$ cat src/rtl/mesh_term_fifo_pkg.sv
// ---------------------------------------------------------------------------
// mesh_term_pkg
// Shared constants and sizing helpers for the mesh terminal FIFO.
//   PCKG_SZ_DEF : default packet width in bits
//   DROP_W      : width of the saturating drop counter
//   cnt_w()     : width needed to hold an occupancy of 0..depth
//   ptr_w()     : width needed to address 0..depth-1
// ---------------------------------------------------------------------------
package mesh_term_pkg;

    localparam int PCKG_SZ_DEF = 50;
    localparam int DROP_W      = 16;

    function automatic int cnt_w(input int depth);
        return $clog2(depth + 1);
    endfunction

    // Depth is at least 2, so this never collapses to zero bits.
    function automatic int ptr_w(input int depth);
        return $clog2(depth);
    endfunction

endpackage

$ cat src/rtl/mesh_term_fifo_if.sv
// ---------------------------------------------------------------------------
// mesh_term_fifo_if
// Handshake bundle between a mesh terminal / router and its terminal FIFO.
//   push, data_in, full          : terminal write side
//   pop, data_out, pndng         : router read side (first-word-fall-through)
//   flush                        : synchronous discard of all stored packets
//   count, drop_cnt              : occupancy and saturating drop statistics
// Modports:
//   master : the driver of the FIFO (terminal + router side)
//   slave  : the FIFO itself
// ---------------------------------------------------------------------------
interface mesh_term_fifo_if
    import mesh_term_pkg::*;
#(
    parameter int pckg_sz    = PCKG_SZ_DEF,
    parameter int fifo_depth = 4
);

    localparam int CNT_W = cnt_w(fifo_depth);

    logic               push;
    logic [pckg_sz-1:0] data_in;
    logic               full;
    logic               pop;
    logic [pckg_sz-1:0] data_out;
    logic               pndng;
    logic               flush;
    logic [CNT_W-1:0]   count;
    logic [DROP_W-1:0]  drop_cnt;

    modport master (
        output push, data_in, pop, flush,
        input  full, data_out, pndng, count, drop_cnt
    );

    modport slave (
        input  push, data_in, pop, flush,
        output full, data_out, pndng, count, drop_cnt
    );

endinterface

$ cat src/rtl/mesh_term_fifo.sv
// ---------------------------------------------------------------------------
// mesh_term_fifo
// First-word-fall-through packet FIFO sitting between one mesh terminal and
// the router. The head packet is visible on data_out whenever pndng=1.
// Ports:
//   clk   : single clock, all state updates on the rising edge
//   reset : asynchronous active-low reset (clears pointers, count, drop_cnt)
//   bus   : mesh_term_fifo_if.slave (push/data_in/full, pop/data_out/pndng,
//           flush, count, drop_cnt)
// ---------------------------------------------------------------------------
module mesh_term_fifo
    import mesh_term_pkg::*;
#(
    parameter int pckg_sz    = PCKG_SZ_DEF,
    parameter int fifo_depth = 4
) (
    input logic              clk,
    input logic              reset,
    mesh_term_fifo_if.slave  bus
);

    localparam int CNT_W = cnt_w(fifo_depth);
    localparam int PTR_W = ptr_w(fifo_depth);

    localparam logic [CNT_W-1:0]  DEPTH_C  = CNT_W'(fifo_depth);
    localparam logic [PTR_W-1:0]  LAST_PTR = PTR_W'(fifo_depth - 1);
    localparam logic [DROP_W-1:0] DROP_MAX = {DROP_W{1'b1}};

    logic [pckg_sz-1:0] mem [fifo_depth];

    logic [PTR_W-1:0]  wr_ptr;
    logic [PTR_W-1:0]  rd_ptr;
    logic [CNT_W-1:0]  count;
    logic [CNT_W-1:0]  count_nxt;
    logic [DROP_W-1:0] drop_cnt;

    logic full;
    logic pndng;
    logic do_pop;
    logic do_push;
    logic drop;

    // Pointers wrap explicitly so depths that are not a power of two work.
    function automatic logic [PTR_W-1:0] ptr_inc(input logic [PTR_W-1:0] p);
        return (p == LAST_PTR) ? '0 : p + 1'b1;
    endfunction

    // Status flags depend only on the registered count.
    assign full  = (count == DEPTH_C);
    assign pndng = (count != '0);

    // A pop on an empty FIFO is ignored. A push into a full FIFO still goes
    // through if the same-cycle pop frees the head slot.
    assign do_pop  = bus.pop && pndng;
    assign do_push = bus.push && (!full || do_pop);
    assign drop    = bus.push && full && !bus.pop;

    always_comb begin
        count_nxt = count;
        case ({do_push, do_pop})
            2'b10:   count_nxt = count + 1'b1;
            2'b01:   count_nxt = count - 1'b1;
            default: count_nxt = count;
        endcase
    end

    // Packet storage is deliberately not reset; only the pointers define
    // which entries are live.
    always_ff @(posedge clk) begin
        if (!bus.flush && do_push) begin
            mem[wr_ptr] <= bus.data_in;
        end
    end

    // Pointer and occupancy state. Flush takes priority over push and pop.
    always_ff @(posedge clk or negedge reset) begin
        if (!reset) begin
            wr_ptr <= '0;
            rd_ptr <= '0;
            count  <= '0;
        end else if (bus.flush) begin
            wr_ptr <= '0;
            rd_ptr <= '0;
            count  <= '0;
        end else begin
            if (do_push) wr_ptr <= ptr_inc(wr_ptr);
            if (do_pop)  rd_ptr <= ptr_inc(rd_ptr);
            count <= count_nxt;
        end
    end

    // Rejected pushes are counted until the counter saturates; a flush
    // cycle discards the push instead of counting it as a drop.
    always_ff @(posedge clk or negedge reset) begin
        if (!reset) begin
            drop_cnt <= '0;
        end else if (drop && !bus.flush && (drop_cnt != DROP_MAX)) begin
            drop_cnt <= drop_cnt + 1'b1;
        end
    end

    assign bus.data_out = mem[rd_ptr];
    assign bus.full     = full;
    assign bus.pndng    = pndng;
    assign bus.count    = count;
    assign bus.drop_cnt = drop_cnt;

endmodule

$ cat src/flat_wrapper.sv
// flat-port wrapper written by rule: the top's interface ports become plain ports
module mesh_term_fifo_flat import mesh_term_pkg::*;
#(
    parameter int pckg_sz    = PCKG_SZ_DEF,
    parameter int fifo_depth = 4
)
  (clk, reset, bus_push, bus_data_in, bus_pop, bus_flush, bus_full, bus_data_out, bus_pndng, bus_count, bus_drop_cnt);
  mesh_term_fifo_if #(.pckg_sz(pckg_sz), .fifo_depth(fifo_depth)) bus_i ();
  input logic clk;
  input logic reset;
  input wire logic [$bits(bus_i.push)-1:0] bus_push;
  input wire logic [$bits(bus_i.data_in)-1:0] bus_data_in;
  input wire logic [$bits(bus_i.pop)-1:0] bus_pop;
  input wire logic [$bits(bus_i.flush)-1:0] bus_flush;
  output wire logic [$bits(bus_i.full)-1:0] bus_full;
  output wire logic [$bits(bus_i.data_out)-1:0] bus_data_out;
  output wire logic [$bits(bus_i.pndng)-1:0] bus_pndng;
  output wire logic [$bits(bus_i.count)-1:0] bus_count;
  output wire logic [$bits(bus_i.drop_cnt)-1:0] bus_drop_cnt;
  assign bus_i.push = bus_push;
  assign bus_i.data_in = bus_data_in;
  assign bus_i.pop = bus_pop;
  assign bus_i.flush = bus_flush;
  assign bus_full = bus_i.full;
  assign bus_data_out = bus_i.data_out;
  assign bus_pndng = bus_i.pndng;
  assign bus_count = bus_i.count;
  assign bus_drop_cnt = bus_i.drop_cnt;
  mesh_term_fifo #(.pckg_sz(pckg_sz), .fifo_depth(fifo_depth)) u_core (.clk(clk), .reset(reset), .bus(bus_i));
endmodule
$ cat config.mk
export PLATFORM = asap7
export DESIGN_NAME = mesh_term_fifo_flat
export DESIGN_NICKNAME = d
export VERILOG_FILES = /design/src/rtl/mesh_term_fifo_pkg.sv /design/src/rtl/mesh_term_fifo_if.sv /design/src/rtl/mesh_term_fifo.sv /design/src/flat_wrapper.sv
export SDC_FILE = /design/constraint.sdc
export NUM_CORES = 1
export LEC_CHECK = 0
export ABC_CLOCK_PERIOD_IN_PS = 340
export BUFFER_PORTS_ARGS = -buffer_cell BUFx3_ASAP7_75t_R
export CORE_ASPECT_RATIO = 0.9
export CORE_UTILIZATION = 59
export CORNER = TC
export DETAILED_ROUTE_END_ITERATION = 16
export GPL_TIMING_DRIVEN = 0
export PLACE_DENSITY_LB_ADDON = 0.15
export SLEW_MARGIN = 25
export SYNTH_ARGS = -nofsm -noshare
export SYNTH_HDL_FRONTEND = slang
export SYNTH_SLANG_ARGS = --single-unit
$ cat constraint.sdc
# times in ps, capacitances in fF
create_clock -name clk -period 340 [get_ports clk]
set_clock_uncertainty 20 [all_clocks]
set_input_delay 34 -clock clk [delete_from_list [all_inputs] [get_ports clk]]
set_output_delay 34 -clock clk [all_outputs]
set_load 1 [all_outputs]
==> flow_metrics.env <==
export IMPL_cp_data_arrival_time_ps=320
export IMPL_synth_distinct_cells=31
export IMPL_ff_latch_area_um2=67.0
export IMPL_dp_slack_ps=17.5
export IMPL_root_buffer="BUFx4"
export IMPL_post_synth_top_count_cell="AO21x1"
export IMPL_critPathRequiredTime_ps=286
export IMPL_hold_violations=0
export IMPL_dr_wl_m4_um=348
export IMPL_worst_pin_slew_ps=101
export IMPL_fp_row_count=55
export IMPL_yosysSeqAreaShare=0.458
export IMPL_slew_viol_final=0
export IMPL_yosys_most_used_dff="DFFHQNx1"
export IMPL_coreArea_um2=245
export IMPL_cp_common_cell="BUFx6f"
export IMPL_fin_ws_ps=-34.2
export IMPL_critPathBufInv=4
export IMPL_overflow=0
export IMPL_avgSynthCellArea_um2=0.126
export IMPL_die_h_um=16.9
export IMPL_total_leakage_power_nw=169
export IMPL_vias=11401
export IMPL_gp_congestion=0.565
export IMPL_htreeDepth=1
export IMPL_start_util=0.596
export IMPL_grt_pass1_vias=10898
export IMPL_critPathTopFamily="buffers and inverters"
export IMPL_multi_input_area_um2=67.1
export IMPL_status="complete, but fails checks"
export IMPL_num_antenna_cells=0
export IMPL_cts_tree="built"
export IMPL_crit_path_end_kind="output pin"
export IMPL_drv_cap=0
export IMPL_dr_pass1_iters=4
export IMPL_drive_gt1_frac=0.360
export IMPL_async_flop_share=0.103
export IMPL_fp_dieArea_um2=315
export IMPL_wirelength_mm=3.26
export IMPL_hold_slack_ps=5.46
export IMPL_netlist_area_um2=146
export IMPL_wl_m2_mm=1.23
export IMPL_fmax_ghz=2.67
export IMPL_wl_m3_mm=1.58
export IMPL_final_antenna_net_count=0
export IMPL_violations="negative setup slack"
export IMPL_grt_pass1_wl_mm=5.17
export IMPL_area_delta_synth_final_pct=29.0
export IMPL_yosysWarningCount=1
export IMPL_finalPower_mw=2.64
export IMPL_yosysTopAreaCell="DFFHQNx1"
export IMPL_crit_chain="BUFx6f, BUFx6f, BUFx6f, NAND2x1, OA211x2, AO21x1, BUFx3"
export IMPL_clkSlewWorstSetupHoldPaths_ps=16
export IMPL_utilization=0.769
export IMPL_slowest_delay_ps=59
export IMPL_synth_top_area_share=0.399
export IMPL_ys_ff_latch=223
export IMPL_fp_dieW_um=18.6
export IMPL_synthCells=1163
export IMPL_fin_crit_sh=1.10
export IMPL_synth_commonest_cells="AO21x1, NOR2x1, DFFHQNx1, INVx1, BUFx2"
export IMPL_synthTopCellsByArea="DFFHQNx1, AO21x1, NOR2x1, DFFASRHQNx1, OA211x2"
export IMPL_finalCriticalPeriod_ps=374
export IMPL_setup_violations=50
export IMPL_fill_cells=1192
export IMPL_fin_nets=1632
export IMPL_vdd_drop_max_mv=7.35
export IMPL_grt_use_total=0.125
export IMPL_cpMaxStageDelayCell="DFFASRHQNx1"
export IMPL_hold_class="in2async"
export IMPL_post_route_drc_count=0
export IMPL_path_class="reg2out"
export IMPL_dp_hpwl_mm=1.97
export IMPL_reg2regPathDepth=7
export IMPL_io_buffers=122
export IMPL_startpoint_type="flip-flop"
export IMPL_wl_per_cell_um=1.91
export IMPL_rsz0062_at_grt="yes"
export IMPL_path_depth=7
export IMPL_drtIter0Drc=167
export IMPL_io_pins=126
export IMPL_cts_buffer_depth=3
export IMPL_critPathMaxFanout=6
export IMPL_relSlewSlack=0.685
export IMPL_cts_buffers=27
export IMPL_clk_latency_ps=99
export IMPL_cts_num_sinks=223
export IMPL_viasPerCell=6.68
export IMPL_power_density_mw_per_mm2=14000
export IMPL_grt_max_degree=24
## area by class of cell
class                      instances  share of cell area
clock buffer                      48              0.0355
timing repair buffer             363               0.153
tap                              110              0.0170
buffer                            83              0.0475
multi-input combinational        729               0.356
inverter                         127              0.0297
sequential                       223               0.355
clock inverter                     2             0.00100
tie                               23             0.00533
## what timing repair did
action	CTS	global route
pin swaps	0	0
gates cloned	7	0
endpoints found under the hold margin	232	1
setup endpoints to repair	50	58
gates resized for setup	82	4
setup buffers	3	1
hold buffers	229	1
## power by group
| group | switching (mW) | internal (mW) |
|---|---|---|
| Sequential | 0.171 | 1.12 |
| Clock | 0.283 | 0.355 |
| Combinational | 0.277 | 0.442 |
## layer usage
layer,GRT usage,share of wire
M7,0,0
M6,0,0
M5,0.0255,0.031
M4,0.0248,0.11
M3,0.254,0.48
M2,0.304,0.38
## worst register-to-register path, stage by stage (launching register included)
cell and delay, ps:
DFFASRHQNx1 79, NAND2x2 30, OR3x2 32, AND4x1 39
BUFx4f 30, BUFx2 38, AO21x1 27, BUFx2 18
## cells in the final DEF (no fill, tap or decap), types with 2 or more instances in the layout
| cell type | n |
|---|---|
| INVx3 | 2 |
| OA21x2 | 2 |
| BUFx6f | 12 |
| AO21x1 | 305 |
| TIEHIx1 | 23 |
| NAND2x1 | 50 |
| OR3x1 | 8 |
| OR2x2 | 3 |
| AND2x2 | 8 |
| OR4x1 | 7 |
| BUFx3 | 158 |
| AND3x1 | 5 |
| OR5x1 | 2 |
| BUFx4 | 3 |
| AND4x1 | 4 |
| INVx1 | 125 |
| BUFx4f | 19 |
| BUFx8 | 24 |
| DFFHQNx1 | 200 |
| AOI21x1 | 2 |
| XNOR2x1 | 4 |
| OAI21x1 | 5 |
| BUFx12f | 10 |
| BUFx2 | 267 |
| OA211x2 | 51 |
| NOR2x1 | 257 |
| DFFASRHQNx1 | 23 |
| XNOR2x2 | 8 |
| NAND2x2 | 2 |
## per-stage QoR
step           setup TNS (ps)  area (um2)  std cells
5_1_grt                 -1982         189       1708
3_3_place_gp                0         161       1417
4_1_cts                 -1403         188       1706
2_1_floorplan               0         147       1185
3_5_place_dp                0         161       1417
6_report                -1487         189       1708
## state kept, by name, summed over array words and instances (netlist names)
| register | cells |
|---|---|
| u_core.mem | 200 |
| u_core.bus.drop_cnt | 16 |
| u_core.bus.count | 3 |
| u_core.rd_ptr | 2 |
| u_core.wr_ptr | 2 |
## worst paths after layout
kind                                               from                      end  slack, ps
worst max-delay path                   u_core.rd_ptr[1]         bus_data_out[24]        -34
worst min-delay path                              reset   u_core.bus.drop_cnt[4]          5
worst max register to register      u_core.bus.count[0]         u_core.mem[1][2]         11
worst min register to register  u_core.bus.drop_cnt[15]  u_core.bus.drop_cnt[15]         38
max in group asynchronous                         reset         u_core.rd_ptr[0]        261
min in group clk                        bus_data_in[38]        u_core.mem[0][38]          8
## kinds of logic after synthesis
kind of cell	count (synthesis)	synth area share
other	1	0.000299
AO/OA/AOI/OAI	367	0.232
buffers and inverters	210	0.0831
AND/OR/NAND/NOR	349	0.212
flip-flops	223	0.458
XOR/XNOR	13	0.0146
(Power assumes the default switching activity.)
